**config.mk**
```make
export PLATFORM = asap7
export DESIGN_NAME = clock_step_controller_flat
export DESIGN_NICKNAME = d
export VERILOG_FILES = /design/src/rtl/clock_step_controller_pkg.sv /design/src/rtl/clock_step_controller_if.sv /design/src/rtl/clock_step_controller_tick_divider.sv /design/src/rtl/clock_step_controller.sv /design/src/flat_wrapper.sv
export SDC_FILE = /design/constraint.sdc
export NUM_CORES = 1
export LEC_CHECK = 0
export BUFFER_PORTS_ARGS = -buffer_cell BUFx4_ASAP7_75t_R
export CORE_ASPECT_RATIO = 1.4
export CORE_MARGIN = 1.5
export CORE_UTILIZATION = 55
export CORNER = TC
export CTS_BUF_LIST = BUFx16f_ASAP7_75t_R
export DETAILED_ROUTE_END_ITERATION = 7
export GPL_TIMING_DRIVEN = 1
export PLACE_DENSITY = 0.78
export SETUP_SLACK_MARGIN = 40.0
export SYNTH_ARGS = -nofsm -noshare
export SYNTH_HDL_FRONTEND = slang
export SYNTH_SLANG_ARGS = --single-unit
```
**constraint.sdc**
```tcl
# times in ps, capacitances in fF
create_clock -name clk -period 376 [get_ports clk]
set_input_delay 18.8 -clock clk [delete_from_list [all_inputs] [get_ports clk]]
set_output_delay 18.8 -clock clk [all_outputs]
set_load 0.5 [all_outputs]
```
**src/rtl/clock_step_controller_pkg.sv**
```systemverilog
// Shared types for the SAP-1 clock step controller.
// Contents:
//   ctrl_state_t - controller state encoding; also driven out on state_o.
//   cnt_width()  - counter width for a modulus; never returns less than 1.
package clk_ctrl_pkg;

  typedef enum logic [2:0] {
    IDLE   = 3'd0,
    STEP   = 3'd1,
    RUN    = 3'd2,
    HALTED = 3'd3,
    RESET  = 3'd4
  } ctrl_state_t;

  // $clog2(1) is 0, which is not a legal vector width.
  function automatic int cnt_width(input int modulus);
    return (modulus < 2) ? 1 : $clog2(modulus);
  endfunction

endpackage

```
**src/rtl/clock_step_controller_if.sv**
```systemverilog
// Event/status bundle between the board front end and the clock step controller.
// Signals:
//   step_evt, run_evt, rst_evt - one-cycle button press pulses from the debouncers
//   halt                       - CPU HLT level
//   cpu_tick, cpu_rst          - CPU clock enable and synchronous reset
//   running, halted, state_o   - LED and debug status
// Modports: master drives the events and reads status; slave is the controller.
interface clock_step_controller_if;
  import clk_ctrl_pkg::*;

  logic        step_evt;
  logic        run_evt;
  logic        rst_evt;
  logic        halt;
  logic        cpu_tick;
  logic        cpu_rst;
  logic        running;
  logic        halted;
  ctrl_state_t state_o;

  modport master (
    output step_evt, run_evt, rst_evt, halt,
    input  cpu_tick, cpu_rst, running, halted, state_o
  );

  modport slave (
    input  step_evt, run_evt, rst_evt, halt,
    output cpu_tick, cpu_rst, running, halted, state_o
  );
endinterface

```
**src/rtl/clock_step_controller_tick_divider.sv**
```systemverilog
// RUN-mode rate divider. It counts 0..RUN_DIV-1 while en is high and then wraps.
// Ports:
//   clk, clr   - system clock; asynchronous active-low reset
//   en         - count this cycle
//   sync_clear - force the count to 0 at the next edge; wins over counting
//   wrap       - combinational: en is high and the count is at its last value
module tick_divider
  import clk_ctrl_pkg::*;
#(
  parameter int RUN_DIV = 5_000_000
) (
  input  logic clk,
  input  logic clr,
  input  logic en,
  input  logic sync_clear,
  output logic wrap
);

  localparam int            W    = cnt_width(RUN_DIV);
  localparam logic [W-1:0]  LAST = W'(RUN_DIV - 1);

  logic [W-1:0] count_q, count_d;

  always_comb begin
    wrap    = en && (count_q == LAST);
    count_d = count_q;
    if (sync_clear || wrap) begin
      count_d = '0;
    end else if (en) begin
      count_d = count_q + W'(1);
    end
  end

  always_ff @(posedge clk or negedge clr) begin
    if (!clr) begin
      count_q <= '0;
    end else begin
      count_q <= count_d;
    end
  end

endmodule

```
**src/rtl/clock_step_controller.sv**
```systemverilog
// Controls the CPU clock enable for the SAP-1 FPGA build: single-step, free-run at
// 1/RUN_DIV, stop on HLT, and a timed CPU reset pulse. All outputs are registered.
// Ports:
//   clk, clr - system clock; asynchronous active-low reset
//   bus      - event inputs and CPU/status outputs (slave side)
//
// state  | meaning
// IDLE   | stopped, waiting for a step or run press
// STEP   | single cycle; cpu_tick is high
// RUN    | free-running; a tick follows each divider wrap
// HALTED | CPU executed HLT; only a reset press leaves this state
// RESET  | cpu_rst is held high for RST_CYCLES cycles, then IDLE
module clock_step_controller
  import clk_ctrl_pkg::*;
#(
  parameter int RUN_DIV    = 5_000_000,
  parameter int RST_CYCLES = 4
) (
  input  logic                    clk,
  input  logic                    clr,
  clock_step_controller_if.slave  bus
);

  localparam int            RW       = cnt_width(RST_CYCLES);
  localparam logic [RW-1:0] RST_LAST = RW'(RST_CYCLES - 1);

  ctrl_state_t   state_q, state_d;
  logic [RW-1:0] rst_cnt_q, rst_cnt_d;
  logic          cpu_tick_q, cpu_tick_d;
  logic          cpu_rst_q, cpu_rst_d;
  logic          running_q, running_d;
  logic          halted_q, halted_d;
  logic          div_en, div_clear, div_wrap;

  assign div_en = (state_q == RUN);

  tick_divider #(.RUN_DIV(RUN_DIV)) u_tick_divider (
    .clk        (clk),
    .clr        (clr),
    .en         (div_en),
    .sync_clear (div_clear),
    .wrap       (div_wrap)
  );

  always_comb begin
    state_d    = state_q;
    rst_cnt_d  = rst_cnt_q;
    cpu_tick_d = 1'b0;
    div_clear  = 1'b0;

    if (bus.rst_evt) begin
      // A reset press from any state, including RESET itself, restarts the pulse.
      state_d   = RESET;
      rst_cnt_d = '0;
    end else begin
      case (state_q)
        RESET: begin
          if (rst_cnt_q == RST_LAST) begin
            state_d   = IDLE;
            rst_cnt_d = '0;
          end else begin
            rst_cnt_d = rst_cnt_q + RW'(1);
          end
        end
        HALTED: begin
          state_d = HALTED;
        end
        default: begin
          if (bus.halt) begin
            state_d = HALTED;
          end else begin
            case (state_q)
              IDLE: begin
                if (bus.run_evt) begin
                  state_d   = RUN;
                  div_clear = 1'b1;
                end else if (bus.step_evt) begin
                  state_d    = STEP;
                  cpu_tick_d = 1'b1;
                end
              end
              RUN: begin
                // Stopping on the wrap edge suppresses that tick.
                if (bus.run_evt) begin
                  state_d = IDLE;
                end else if (div_wrap) begin
                  cpu_tick_d = 1'b1;
                end
              end
              default: begin
                state_d = IDLE;
              end
            endcase
          end
        end
      endcase
    end

    cpu_rst_d = (state_d == RESET);
    running_d = (state_d == RUN);
    halted_d  = (state_d == HALTED);
  end

  always_ff @(posedge clk or negedge clr) begin
    if (!clr) begin
      state_q    <= IDLE;
      rst_cnt_q  <= '0;
      cpu_tick_q <= 1'b0;
      cpu_rst_q  <= 1'b0;
      running_q  <= 1'b0;
      halted_q   <= 1'b0;
    end else begin
      state_q    <= state_d;
      rst_cnt_q  <= rst_cnt_d;
      cpu_tick_q <= cpu_tick_d;
      cpu_rst_q  <= cpu_rst_d;
      running_q  <= running_d;
      halted_q   <= halted_d;
    end
  end

  assign bus.cpu_tick = cpu_tick_q;
  assign bus.cpu_rst  = cpu_rst_q;
  assign bus.running  = running_q;
  assign bus.halted   = halted_q;
  assign bus.state_o  = state_q;

endmodule

```
**src/flat_wrapper.sv**
```systemverilog
// flat-port wrapper written by rule: the top's interface ports become plain ports
module clock_step_controller_flat import clk_ctrl_pkg::*;
#(
  parameter int RUN_DIV    = 5_000_000,
  parameter int RST_CYCLES = 4
)
  (clk, clr, bus_step_evt, bus_run_evt, bus_rst_evt, bus_halt, bus_cpu_tick, bus_cpu_rst, bus_running, bus_halted, bus_state_o);
  clock_step_controller_if bus_i ();
  input  logic clk;
  input  logic clr;
  input wire logic [$bits(bus_i.step_evt)-1:0] bus_step_evt;
  input wire logic [$bits(bus_i.run_evt)-1:0] bus_run_evt;
  input wire logic [$bits(bus_i.rst_evt)-1:0] bus_rst_evt;
  input wire logic [$bits(bus_i.halt)-1:0] bus_halt;
  output wire logic [$bits(bus_i.cpu_tick)-1:0] bus_cpu_tick;
  output wire logic [$bits(bus_i.cpu_rst)-1:0] bus_cpu_rst;
  output wire logic [$bits(bus_i.running)-1:0] bus_running;
  output wire logic [$bits(bus_i.halted)-1:0] bus_halted;
  output wire logic [$bits(bus_i.state_o)-1:0] bus_state_o;
  assign bus_i.step_evt = bus_step_evt;
  assign bus_i.run_evt = bus_run_evt;
  assign bus_i.rst_evt = bus_rst_evt;
  assign bus_i.halt = bus_halt;
  assign bus_cpu_tick = bus_i.cpu_tick;
  assign bus_cpu_rst = bus_i.cpu_rst;
  assign bus_running = bus_i.running;
  assign bus_halted = bus_i.halted;
  assign bus_state_o = bus_i.state_o;
  clock_step_controller #(.RUN_DIV(RUN_DIV), .RST_CYCLES(RST_CYCLES)) u_core (.clk(clk), .clr(clr), .bus(bus_i));
endmodule
```
==> results_tabular.tex, run 1 <==
\begin{tabular}{lr}
\hline
Metric & Value \\
\hline
\multicolumn{2}{l}{\textbf{Outcome}} \\
\quad Run status & finished clean \\
\multicolumn{2}{l}{\textbf{Global routing}} \\
\quad Total routing usage reported by global routing & 0.0639 \\
\quad First-pass GRT wire length & 806 um \\
\quad Number of global-route vias before repair & 1740 \\
\quad Largest net degree at the start of global routing & 32 \\
\quad Total overflow reported by the global router & 0 \\
\multicolumn{2}{l}{\textbf{Drt}} \\
\quad Vias & 1827 \\
\quad Number of detailed-routing iterations run before antenna repair & 2 \\
\quad Mean number of vias per cell & 6.50 \\
\quad Initial drt markers & 51 \\
\quad Remaining antenna violation count after routing & 0 \\
\quad DRC errors left & 0 \\
\quad Routed WL per cell & 1.80 um \\
\quad Routed Wire Length & 506 um \\
\multicolumn{2}{l}{\textbf{Synth}} \\
\quad Cell with the most instances after synthesis & DFFASRHQNx1 \\
\quad Yosys warning count & 1 \\
\quad Synth top area cells & DFFASRHQNx1 (45\%), OR4x1 (7.8\%), OR3x1 (5.7\%), XOR2x2 (4.9\%), AND3x1 (4.7\%) \\
\quad Syn Area/Cell & 0.144 um2 \\
\quad Synth Cell Area & 26.2 um2 \\
\quad Area share of the leading cell type in the synthesized netlist & 0.449 \\
\quad Number of cells produced by synthesis & 182 \\
\quad Number of unique standard cell types used by synthesis & 24 \\
\quad Asr flop ratio synth & 1.00 \\
\quad Commonest cells in the synthesized netlist & DFFASRHQNx1 (31), OR4x1 (20), OR3x1 (17), AND3x1 (14), INVx1 (14) \\
\quad Register area share after synthesis & 0.449 \\
\quad Post-synthesis register bit count & 31 \\
\quad Largest area contributor in the netlist & DFFASRHQNx1 \\
\quad Primary flip-flop cell chosen by synthesis mapping & DFFASRHQNx1 \\
\multicolumn{2}{l}{\textbf{Clocking}} \\
\quad Cells resized by post-CTS repair & 0 \\
\quad Number of buffers on the longest clock path & 2 \\
\quad CTS H-tree lvls & 2 \\
\quad Sink count of the clock tree & 31 \\
\quad Clock buffers created by TritonCTS & 5 \\
\quad CTS tree & built \\
\quad Root Buffer Master & BUFx16f \\
\quad Clock transition at the registers of the reported paths & 9 ps \\
\quad Clock latency at the later pin of the worst-skew pair & 39 ps \\
\multicolumn{2}{l}{\textbf{Placement}} \\
\quad Routability congestion estimate from global placement & 0.513 \\
\quad Number of input and output port buffers inserted & 12 \\
\quad Estimated wirelength of the detail-placed design & 370 um \\
\multicolumn{2}{l}{\textbf{Cells and area}} \\
\quad Layout area overhead & 19.8\% \\
\quad Number of antenna diodes & 0 \\
\quad Count of nets after finishing & 229 \\
\quad Fraction of final layout cells sized beyond drive strength 1 & 0.251 \\
\quad Core utilization of the finished layout & 0.693 \\
\quad Filler cell count in the final layout & 221 \\
\multicolumn{2}{l}{\textbf{Setup path}} \\
\quad Arrival time at the worst endpoint & 346 ps \\
\quad Endpoint class of the critical path & flop \\
\quad Path depth of the worst reg2reg path & 5 \\
\quad Critical path class & flop to flop \\
\quad Family with the most delay on the worst path & simple AND/OR/NAND/NOR gates \\
\quad Largest stage delay on the critical path & 77 ps \\
\quad Count of buffering cells on the critical path with inverters included & 0 \\
\quad Critical-path cell list & OR3x1, OR4x1, OR5x1, XOR2x2, AND2x2 \\
\quad R2r startpoint & u\_core.u\_tick\_divider.count\_q[0] \\
\quad CP Launch Type & flop \\
\quad Crit path max fanout & 8 \\
\quad Worst EP required & 397 ps \\
\quad Minimum setup slack among reg-to-reg paths & 51 ps \\
\quad Slowest cell on crit path & DFFASRHQNx1 \\
\quad Capturing point of the worst reg2reg path & u\_core.u\_tick\_divider.count\_q[9] \\
\multicolumn{2}{l}{\textbf{Floorplan}} \\
\quad Die Wd & 8.83 um \\
\quad Area of the die & 98.5 um2 \\
\quad Row count & 29 \\
\quad Starting density of the core & 0.578 \\
\quad Number of I/O pins & 13 \\
\quad Standard cell core area & 45.2 um2 \\
\quad Die extent in y & 11.2 um \\
\multicolumn{2}{l}{\textbf{Timing}} \\
\quad Slew headroom & 0.735 \\
\quad Clock period minus final worst setup slack & 325 ps \\
\quad Transition time at the pin with the least slew margin & 84.9 ps \\
\quad Setup violation total in the final timing report & 0 \\
\quad Setup skew after layout & 2.21 ps \\
\quad Slew Viols, Final & 0 \\
\quad Final worst path period share & 0.864 \\
\quad RSZ-0062 raised after global routing & no \\
\quad Setup Total Neg Slack & 0 ps \\
\quad Maximum frequency from static timing analysis & 3080 MHz \\
\quad Total count of hold-check failures in the final report & 0 \\
\multicolumn{2}{l}{\textbf{Job}} \\
\quad Number of max-capacitance violations reported & 0 \\
\multicolumn{2}{l}{\textbf{Pwr}} \\
\quad Maximum vdd drop & 5.88 mV \\
\quad Power per standard cell area & 9230 nW/um2 \\
\quad Static leakage & 23.0 nW \\
\multicolumn{2}{l}{\textbf{Min path}} \\
\quad Class of the tightest hold or removal check & primary input to asynchronous set/reset pin \\
\hline
\end{tabular}
==> cell families after synthesis <==
group	synth area share
buffers and inverters	0.0557
flip-flops	0.449
AND/OR/NAND/NOR	0.362
other	0.00167
AO/OA/AOI/OAI	0.0697
XOR/XNOR	0.0613
==> metrics by stage <==
step	hold WS (ps)	power (mW)	instances	area [um2]	worst slack (ps)
6_report	7.53	0.289	281	31.3	51.1
5_1_grt	8.70	0.297	281	31.3	45.4
4_1_cts	9.91	0.290	281	31.3	52.9
3_5_place_dp	36.1	0.155	273	29.5	56.7
3_3_place_gp	34.8	0.153	273	29.5	62.9
2_1_floorplan	-2.36	0.146	212	27.5	77.1
==> registers in the layout (all words and copies together), names as in the netlist <==
register                       flops
u_core.bus.state_o                 2
u_core.bus.halted                  1
u_core.bus.running                 1
u_core.u_tick_divider.count_q     23
u_core.rst_cnt_q                   2
u_core.bus.cpu_rst                 1
u_core.bus.cpu_tick                1
==> report_power, final <==
part	internal (mW)	switching [mW]
registers	0.0753	0.0149
logic	0.0314	0.0333
clock network	0.0928	0.0415
total	0.200	0.0897
==> final cells by class <==
cell class	instances	area, um2	share of cell area
tap	58	1.69	0.0540
inverter	14	0.612	0.0195
tie	31	1.36	0.0433
clock inverter	2	0.117	0.00372
timing repair buffer	13	1.30	0.0414
multi-input combinational	127	12.9	0.412
clock buffer	5	1.60	0.0512
sequential	31	11.8	0.375
==> worst max path at each step <==
stage / startpoint / endpoint / slack, ps / cells after the start
floorplan: u_core.u_tick_divider.count_q[0] / u_core.u_tick_divider.count_q[18] / 77 / 5
global placement: u_core.u_tick_divider.count_q[0] / u_core.u_tick_divider.count_q[9] / 63 / 5
detailed placement: u_core.u_tick_divider.count_q[0] / u_core.u_tick_divider.count_q[9] / 57 / 5
CTS: u_core.u_tick_divider.count_q[0] / u_core.u_tick_divider.count_q[9] / 53 / 5
global route: u_core.u_tick_divider.count_q[0] / u_core.u_tick_divider.count_q[9] / 45 / 5
finish: u_core.u_tick_divider.count_q[0] / u_core.u_tick_divider.count_q[9] / 51 / 5
==> placed cells by master, fill, tap and decap left out, drive strengths merged, types with 2 or more instances in the layout <==
cell,count
AND2,12
AND3,17
AO21,5
BUF,18
DFFASRHQN,31
INV,16
NAND2,12
NOR2,3
OAI21,10
OR2,9
OR3,17
OR4,20
OR5,9
TIEHI,31
XNOR2,2
XOR2,8
==> per-layer routing <==
layer  share of wire  vias up  GRT usage  routed length (um)
M7                 0        -          0                   0
M5             0.016        0     0.0152                   8
M4             0.053        9     0.0151                  27
M6                 0        0          0                   0
M3              0.59       79      0.157                 301
M2              0.33     1048      0.116                 168
M1                 -      691          -                   -
==> repair_timing <==
item,CTS,global route
endpoints found under the hold margin,31,0
setup buffers,0,0
hold buffers,1,0
No activity file was read; power rests on OpenSTA's default activity.
==> run 2, diff against run 1 <==
--- a/config.mk
+++ b/config.mk
@@ -6,14 +6,16 @@
 export NUM_CORES = 1
 export LEC_CHECK = 0
 export BUFFER_PORTS_ARGS = -buffer_cell BUFx4_ASAP7_75t_R
+export CELL_PAD_IN_SITES_DETAIL_PLACEMENT = 0
+export CELL_PAD_IN_SITES_GLOBAL_PLACEMENT = 1
 export CORE_ASPECT_RATIO = 1.4
 export CORE_MARGIN = 1.5
-export CORE_UTILIZATION = 55
+export CORE_UTILIZATION = 49
 export CORNER = TC
 export CTS_BUF_LIST = BUFx16f_ASAP7_75t_R
 export DETAILED_ROUTE_END_ITERATION = 7
 export GPL_TIMING_DRIVEN = 1
-export PLACE_DENSITY = 0.78
+export PLACE_DENSITY = 0.84
 export SETUP_SLACK_MARGIN = 40.0
 export SYNTH_ARGS = -nofsm -noshare
 export SYNTH_HDL_FRONTEND = slang
==> run 2 against run 1 <==
Against the previous run: register-to-register slack gained 4 ps; global-route usage shrank 0.58 points; worst hold slack lost 1.2 ps; sequential share of layout area shrank 0.24 points; sequential power shrank 3.4%; maximum frequency grew 1.2%; cell area grew 0.65%; cell count grew 1.8%; total power grew 0.40%; first-iteration DRC count grew 5.9%; critical path type unchanged.
==> results_tabular.tex, run 2 (same netlist as run 1, synthesis figures left out) <==
\begin{tabular}{lr}
\hline
Metric & Value \\
\hline
\multicolumn{2}{l}{\textbf{Outcome}} \\
\quad Run status & finished clean (unchanged) \\
\multicolumn{2}{l}{\textbf{Clocking}} \\
\quad Clock transition at the registers of the reported paths & 9 ps (about the same) \\
\quad Sink count of the clock tree & 31 (unchanged) \\
\quad CTS H-tree lvls & 2 (unchanged) \\
\quad CTS tree & built (unchanged) \\
\quad Cells resized by post-CTS repair & 0 (unchanged) \\
\quad Clock latency at the later pin of the worst-skew pair & 40 ps (was 39 ps) \\
\quad Number of buffers on the longest clock path & 2 (unchanged) \\
\quad Root Buffer Master & BUFx16f (unchanged) \\
\quad Clock buffers created by TritonCTS & 5 (unchanged) \\
\multicolumn{2}{l}{\textbf{Floorplan}} \\
\quad Row count & 31 (was 29) \\
\quad Standard cell core area & 51.5 um2 (was 45.2 um2) \\
\quad Area of the die & 107 um2 (was 98.5 um2) \\
\quad Starting density of the core & 0.508 (was 0.578) \\
\quad Number of I/O pins & 13 (unchanged) \\
\quad Die extent in y & 11.6 um (was 11.2 um) \\
\quad Die Wd & 9.17 um (was 8.83 um) \\
\multicolumn{2}{l}{\textbf{Timing}} \\
\quad Slew Viols, Final & 0 (unchanged) \\
\quad RSZ-0062 raised after global routing & no (unchanged) \\
\quad Slack of the critical path & 54.8 ps (was 51.1 ps) \\
\quad Total count of hold-check failures in the final report & 0 (unchanged) \\
\quad Setup Total Neg Slack & 0 ps (unchanged) \\
\quad Clock period minus final worst setup slack & 321 ps (was 325 ps) \\
\quad Transition time at the pin with the least slew margin & 81.6 ps (was 84.9 ps) \\
\quad Setup skew after layout & 2.73 ps (was 2.21 ps) \\
\quad Setup violation total in the final timing report & 0 (unchanged) \\
\quad Hold slack final & 6.31 ps (was 7.53 ps) \\
\quad Final worst path period share & 0.854 (was 0.864) \\
\quad Maximum frequency from static timing analysis & 3110 MHz (was 3080 MHz) \\
\quad Slew headroom & 0.745 (was 0.735) \\
\multicolumn{2}{l}{\textbf{Drt}} \\
\quad Routed WL per cell & 1.70 um (was 1.80 um) \\
\quad Number of detailed-routing iterations run before antenna repair & 3 (was 2) \\
\quad Mean number of vias per cell & 6.13 (was 6.50) \\
\quad DRC errors left & 0 (unchanged) \\
\quad Routed Wire Length & 486 um (was 506 um) \\
\quad Initial drt markers & 54 (was 51) \\
\quad Remaining antenna violation count after routing & 0 (unchanged) \\
\quad Vias & 1752 (was 1827) \\
\multicolumn{2}{l}{\textbf{Setup path}} \\
\quad Slowest cell on crit path & DFFASRHQNx1 (unchanged) \\
\quad Minimum setup slack among reg-to-reg paths & 55 ps (was 51 ps) \\
\quad Crit path max fanout & 8 (unchanged) \\
\quad Endpoint class of the critical path & flop (unchanged) \\
\quad Capturing point of the worst reg2reg path & u\_core.u\_tick\_divider.count\_q[9] (unchanged) \\
\quad Worst EP required & 397 ps (about the same) \\
\quad Critical-path cell list & OR3x1, OR4x1, OR5x1, XOR2x2, AND2x2 (unchanged) \\
\quad Arrival time at the worst endpoint & 342 ps (was 346 ps) \\
\quad Family with the most delay on the worst path & simple AND/OR/NAND/NOR gates (unchanged) \\
\quad Critical path class & flop to flop (unchanged) \\
\quad R2r startpoint & u\_core.u\_tick\_divider.count\_q[0] (unchanged) \\
\quad Path depth of the worst reg2reg path & 5 (unchanged) \\
\quad Largest stage delay on the critical path & 76 ps (was 77 ps) \\
\quad CP Launch Type & flop (unchanged) \\
\quad Count of buffering cells on the critical path with inverters included & 0 (unchanged) \\
\multicolumn{2}{l}{\textbf{Cells and area}} \\
\quad Count of nets after finishing & 230 (was 229) \\
\quad Core utilization of the finished layout & 0.612 (was 0.693) \\
\quad Fraction of final layout cells sized beyond drive strength 1 & 0.254 (was 0.251) \\
\quad Flip-flop count of the largest register after layout & 23 (unchanged) \\
\quad Top library cells by usage in the layout, fill and taps aside & DFFASRHQNx1 (31), TIEHIx1 (31), OR4x1 (20), OR3x1 (17) (unchanged) \\
\quad Register name with the most flops & u\_core.u\_tick\_divider.count\_q (unchanged) \\
\quad Layout area overhead & 20.6\% (was 19.8\%) \\
\quad Number of antenna diodes & 0 (unchanged) \\
\multicolumn{2}{l}{\textbf{Job}} \\
\quad Number of max-capacitance violations reported & 0 (unchanged) \\
\multicolumn{2}{l}{\textbf{Min path}} \\
\quad Class of the tightest hold or removal check & primary input to asynchronous set/reset pin (unchanged) \\
\multicolumn{2}{l}{\textbf{Global routing}} \\
\quad Total overflow reported by the global router & 0 (unchanged) \\
\quad Total routing usage reported by global routing & 0.0581 (was 0.0639) \\
\quad Largest net degree at the start of global routing & 32 (unchanged) \\
\quad First-pass GRT wire length & 805 um (was 806 um) \\
\quad Number of global-route vias before repair & 1763 (was 1740) \\
\multicolumn{2}{l}{\textbf{Pwr}} \\
\quad Power per standard cell area & 9210 nW/um2 (was 9230 nW/um2) \\
\quad Maximum vdd drop & 3.03 mV (was 5.88 mV) \\
\quad Static leakage & 23.2 nW (was 23.0 nW) \\
\quad Power consumption & 290 uW (was 289 uW) \\
\multicolumn{2}{l}{\textbf{Placement}} \\
\quad Number of input and output port buffers inserted & 12 (unchanged) \\
\quad Worst setup timing slack at the placement stage & 57.4 ps (was 56.7 ps) \\
\quad Routability congestion estimate from global placement & 0.505 (was 0.513) \\
\quad Estimated wirelength of the detail-placed design & 368 um (was 370 um) \\
\hline
\end{tabular}
run 2: cell types whose count changed in the layout (fill, tap and decap cells not counted):
cell / delta
BUFx3: +1
run 2: per-stage QoR:
stage	std cells	cell area, um2
after floorplan	212	27.5
after global placement	278	29.7
after detailed placement	278	29.7
after CTS	286	31.5
after global routing	286	31.5
final	286	31.5
run 2: power by group:
part	leakage [nW]	switching, mW	internal (mW)	total, mW
registers	4.50	0.0118	0.0753	0.0871
clock network	2.66	0.0415	0.0928	0.134
logic	16.0	0.0361	0.0330	0.0691
run 2: cell type report:
class | count | area [um2]
fill | 279 | 20.0
inverter | 14 | 0.612
sequential | 31 | 11.8
clock inverter | 2 | 0.117
multi-input combinational | 127 | 12.9
clock buffer | 5 | 1.60
tap | 62 | 1.81
timing repair buffer | 14 | 1.39
tie | 31 | 1.36
run 2: per-layer routing:
| metal | vias up | wire (um) | GRT usage |
|---|---|---|---|
| M4 | 5 | 23 | 0.0142 |
| M3 | 66 | 285 | 0.137 |
| M2 | 988 | 169 | 0.108 |
| M5 | 0 | 8 | 0.0199 |
| M1 | 693 | - | - |
| M7 | - | 0 | 0 |
| M6 | 0 | 0 | 0 |
run 2: worst max-delay path by stage:
stage	startpoint	endpoint	slack, ps	cells after the start
4_1_cts	u_core.u_tick_divider.count_q[0]	u_core.u_tick_divider.count_q[9]	56	5
5_1_grt	u_core.u_tick_divider.count_q[0]	u_core.u_tick_divider.count_q[9]	49	5
3_3_place_gp	u_core.u_tick_divider.count_q[0]	u_core.u_tick_divider.count_q[9]	62	5
3_5_place_dp	u_core.u_tick_divider.count_q[0]	u_core.u_tick_divider.count_q[9]	57	5
6_report	u_core.u_tick_divider.count_q[0]	u_core.u_tick_divider.count_q[9]	55	5
2_1_floorplan	u_core.u_tick_divider.count_q[0]	u_core.u_tick_divider.count_q[18]	77	5
run 2: worst register-to-register path, stage delays in order (launching register included):
cell         delay (ps)
DFFASRHQNx1          76
OR3x1                41
OR4x1                46
OR5x1                76
XOR2x2               47
AND2x2               19
run 2: what timing repair did:
action                    4_1_cts  5_1_grt
hold endpoints to repair       31        0
setup buffers                   0        0
hold buffers                    1        0
==> run 3, diff against run 2 <==
--- a/config.mk
+++ b/config.mk
@@ -6,7 +6,7 @@
 export NUM_CORES = 1
 export LEC_CHECK = 0
 export BUFFER_PORTS_ARGS = -buffer_cell BUFx4_ASAP7_75t_R
-export CELL_PAD_IN_SITES_DETAIL_PLACEMENT = 0
+export CELL_PAD_IN_SITES_DETAIL_PLACEMENT = 1
 export CELL_PAD_IN_SITES_GLOBAL_PLACEMENT = 1
 export CORE_ASPECT_RATIO = 1.4
 export CORE_MARGIN = 1.5
==> run 3 against run 2 <==
Against the previous run: global-route usage is 0.53 points higher; clock power hardly changed; critical endpoint unchanged; maximum frequency is 1.4% lower; sequential share of layout area stayed put; critical path type unchanged; largest cell class unchanged; sequential cell count stayed put; count of clock-buffer cells in the layout stayed put; register-to-register slack worse by 4 ps.
==> results_tabular.tex, run 3 (same netlist as run 1, synthesis figures left out) <==
\begin{tabular}{lr}
\hline
Metric & Value \\
\hline
\multicolumn{2}{l}{\textbf{Setup path}} \\
\quad Worst EP required & 396 ps (was 397 ps) \\
\quad Crit path max fanout & 8 (unchanged) \\
\quad Critical path class & flop to flop (unchanged) \\
\quad Arrival time at the worst endpoint & 346 ps (was 342 ps) \\
\quad Endpoint class of the critical path & flop (unchanged) \\
\quad CP Launch Type & flop (unchanged) \\
\multicolumn{2}{l}{\textbf{Placement}} \\
\quad Routability congestion estimate from global placement & 0.505 (unchanged) \\
\quad Placement-stage cell area & 29.7 um2 (unchanged) \\
\quad Number of input and output port buffers inserted & 12 (unchanged) \\
\quad Estimated wirelength of the detail-placed design & 384 um (was 368 um) \\
\multicolumn{2}{l}{\textbf{Clocking}} \\
\quad Cells resized by post-CTS repair & 0 (unchanged) \\
\quad CTS Hold Buffers Added & 1 (unchanged) \\
\quad Clock latency at the later pin of the worst-skew pair & 39 ps (was 40 ps) \\
\quad Sink count of the clock tree & 31 (unchanged) \\
\quad Root Buffer Master & BUFx16f (unchanged) \\
\quad Number of buffers on the longest clock path & 2 (unchanged) \\
\quad Clock buffers created by TritonCTS & 5 (unchanged) \\
\quad Clock transition at the registers of the reported paths & 9 ps (about the same) \\
\quad CTS H-tree lvls & 2 (unchanged) \\
\quad Post-CTS setup-driven buffer insertion count & 0 (unchanged) \\
\quad CTS tree & built (unchanged) \\
\multicolumn{2}{l}{\textbf{Pwr}} \\
\quad Power per standard cell area & 9250 nW/um2 (was 9210 nW/um2) \\
\quad P\_sw & 90.5 uW (was 89.4 uW) \\
\quad Maximum vdd drop & 2.39 mV (was 3.03 mV) \\
\quad Static leakage & 23.2 nW (unchanged) \\
\quad Seq pwr share & 0.299 (was 0.300) \\
\quad Switching Share & 0.310 (was 0.308) \\
\quad Share of power burned in the clock network & 0.461 (was 0.462) \\
\quad Combinational group share of total power & 0.240 (was 0.238) \\
\quad Cell-internal power & 201 uW (about the same) \\
\multicolumn{2}{l}{\textbf{Drt}} \\
\quad Initial drt markers & 48 (was 54) \\
\quad Vias & 1824 (was 1752) \\
\quad DRC errors left & 0 (unchanged) \\
\quad M4 Wirelength & 27 um (was 23 um) \\
\quad Max layer used & M5 (unchanged) \\
\quad Mean number of vias per cell & 6.38 (was 6.13) \\
\quad Number of detailed-routing iterations run before antenna repair & 4 (was 3) \\
\quad Detailed-routed wire length on M3 & 321 um (was 285 um) \\
\quad Remaining antenna violation count after routing & 0 (unchanged) \\
\quad Routed WL per cell & 1.89 um (was 1.70 um) \\
\quad Routed Wire Length & 540 um (was 486 um) \\
\quad DRT M2 WL & 185 um (was 169 um) \\
\multicolumn{2}{l}{\textbf{Timing}} \\
\quad Slew Viols, Final & 0 (unchanged) \\
\quad Setup skew after layout & 2.37 ps (was 2.73 ps) \\
\quad Setup Total Neg Slack & 0 ps (unchanged) \\
\quad Hold slack final & 9.88 ps (was 6.31 ps) \\
\quad Total count of hold-check failures in the final report & 0 (unchanged) \\
\quad Clock period minus final worst setup slack & 326 ps (was 321 ps) \\
\quad Final worst path period share & 0.866 (was 0.854) \\
\quad Setup violation total in the final timing report & 0 (unchanged) \\
\quad Slew headroom & 0.747 (was 0.745) \\
\quad RSZ-0062 raised after global routing & no (unchanged) \\
\quad Transition time at the pin with the least slew margin & 81.0 ps (was 81.6 ps) \\
\quad Maximum frequency from static timing analysis & 3070 MHz (was 3110 MHz) \\
\multicolumn{2}{l}{\textbf{Floorplan}} \\
\quad Number of I/O pins & 13 (unchanged) \\
\quad Starting density of the core & 0.508 (unchanged) \\
\quad Die extent in y & 11.6 um (unchanged) \\
\quad Die Wd & 9.17 um (unchanged) \\
\quad Row count & 31 (unchanged) \\
\quad Area of the die & 107 um2 (unchanged) \\
\quad Standard cell core area & 51.5 um2 (unchanged) \\
\multicolumn{2}{l}{\textbf{Cells and area}} \\
\quad Storage cell area & 11.8 um2 (unchanged) \\
\quad Top library cells by usage in the layout, fill and taps aside & DFFASRHQNx1 (31), TIEHIx1 (31), OR4x1 (20), OR3x1 (17) (unchanged) \\
\quad Layout area overhead & 20.6\% (unchanged) \\
\quad Filler cell count in the final layout & 371 (was 279) \\
\quad Fraction of final layout cells sized beyond drive strength 1 & 0.254 (unchanged) \\
\quad Number of antenna diodes & 0 (unchanged) \\
\quad Area of all placed cells without fillers & 31.5 um2 (unchanged) \\
\quad Count of nets after finishing & 230 (unchanged) \\
\quad Multi-input combinational cell area & 12.9 um2 (unchanged) \\
\quad Register name with the most flops & u\_core.u\_tick\_divider.count\_q (unchanged) \\
\quad Flip-flop count of the largest register after layout & 23 (unchanged) \\
\multicolumn{2}{l}{\textbf{Global routing}} \\
\quad Number of global-route vias before repair & 1825 (was 1763) \\
\quad Largest net degree at the start of global routing & 32 (unchanged) \\
\quad Total routing usage reported by global routing & 0.0633 (was 0.0581) \\
\quad Total overflow reported by the global router & 0 (unchanged) \\
\quad First-pass GRT wire length & 884 um (was 805 um) \\
\multicolumn{2}{l}{\textbf{Job}} \\
\quad Number of max-capacitance violations reported & 0 (unchanged) \\
\multicolumn{2}{l}{\textbf{Min path}} \\
\quad Class of the tightest hold or removal check & primary input to asynchronous set/reset pin (unchanged) \\
\multicolumn{2}{l}{\textbf{Outcome}} \\
\quad Run status & finished clean (unchanged) \\
\hline
\end{tabular}
-- run 3: critical path, cell delays in order, from the launching register on --
cell	delay, ps
DFFASRHQNx1	77
OR3x1	41
OR4x1	46
OR5x1	76
XOR2x2	47
AND2x2	20
-- run 3: area by class of cell --
| cell class | count | share of cell area |
|---|---|---|
| clock buffers | 5 | 0.0509 |
| clock inverters | 2 | 0.00370 |
| inverters | 14 | 0.0194 |
| multi-input cells | 127 | 0.409 |
| flip-flops and latches | 31 | 0.373 |
| well taps | 62 | 0.0573 |
| tie cells | 31 | 0.0430 |
| repair buffers | 14 | 0.0439 |
-- run 3: metal layers --
layer,track usage,up-vias
M1,-,693
M2,0.118,1036
M3,0.153,88
M4,0.0157,7
M5,0.0153,0
M6,0,0
M7,0,-
-- run 3: path summary, 6_finish.rpt --
| check | start | to | slack, ps | depth (start not counted) |
|---|---|---|---|---|
| worst min register to register | u_core.u_tick_divider.count_q[22] | u_core.u_tick_divider.count_q[22] | 75 | 2 |
| worst max-delay path | u_core.u_tick_divider.count_q[0] | u_core.u_tick_divider.count_q[9] | 50 | 5 |
| worst min-delay path | clr | u_core.rst_cnt_q[0] | 10 | 2 |
| max in group asynchronous | clr | u_core.bus.state_o[0] | 343 | 2 |
| min in group clk | bus_rst_evt | u_core.bus.cpu_rst | 11 | 2 |
| worst max register to register | u_core.u_tick_divider.count_q[0] | u_core.u_tick_divider.count_q[9] | 50 | 5 |
-- run 3: power by group through the flow --
stage | clock network [mW] | logic (mW) | registers (mW)
6_report | 0.135 | 0.0700 | 0.0872
2_1_floorplan | 0 | 0.0598 | 0.0857
5_1_grt | 0.139 | 0.0732 | 0.0881
3_5_place_dp | 0 | 0.0690 | 0.0883
4_1_cts | 0.135 | 0.0699 | 0.0873
3_3_place_gp | 0 | 0.0673 | 0.0875
-- run 3: per-stage QoR --
stage	power, mW	std cells	util	setup WS (ps)
after global placement	0.155	278	0.577	62.4
after detailed placement	0.157	278	0.577	56.3
after global routing	0.300	286	0.612	44.6
after CTS	0.293	286	0.612	50.6
after floorplan	0.146	212	-	77.1
final	0.292	286	0.612	50.3
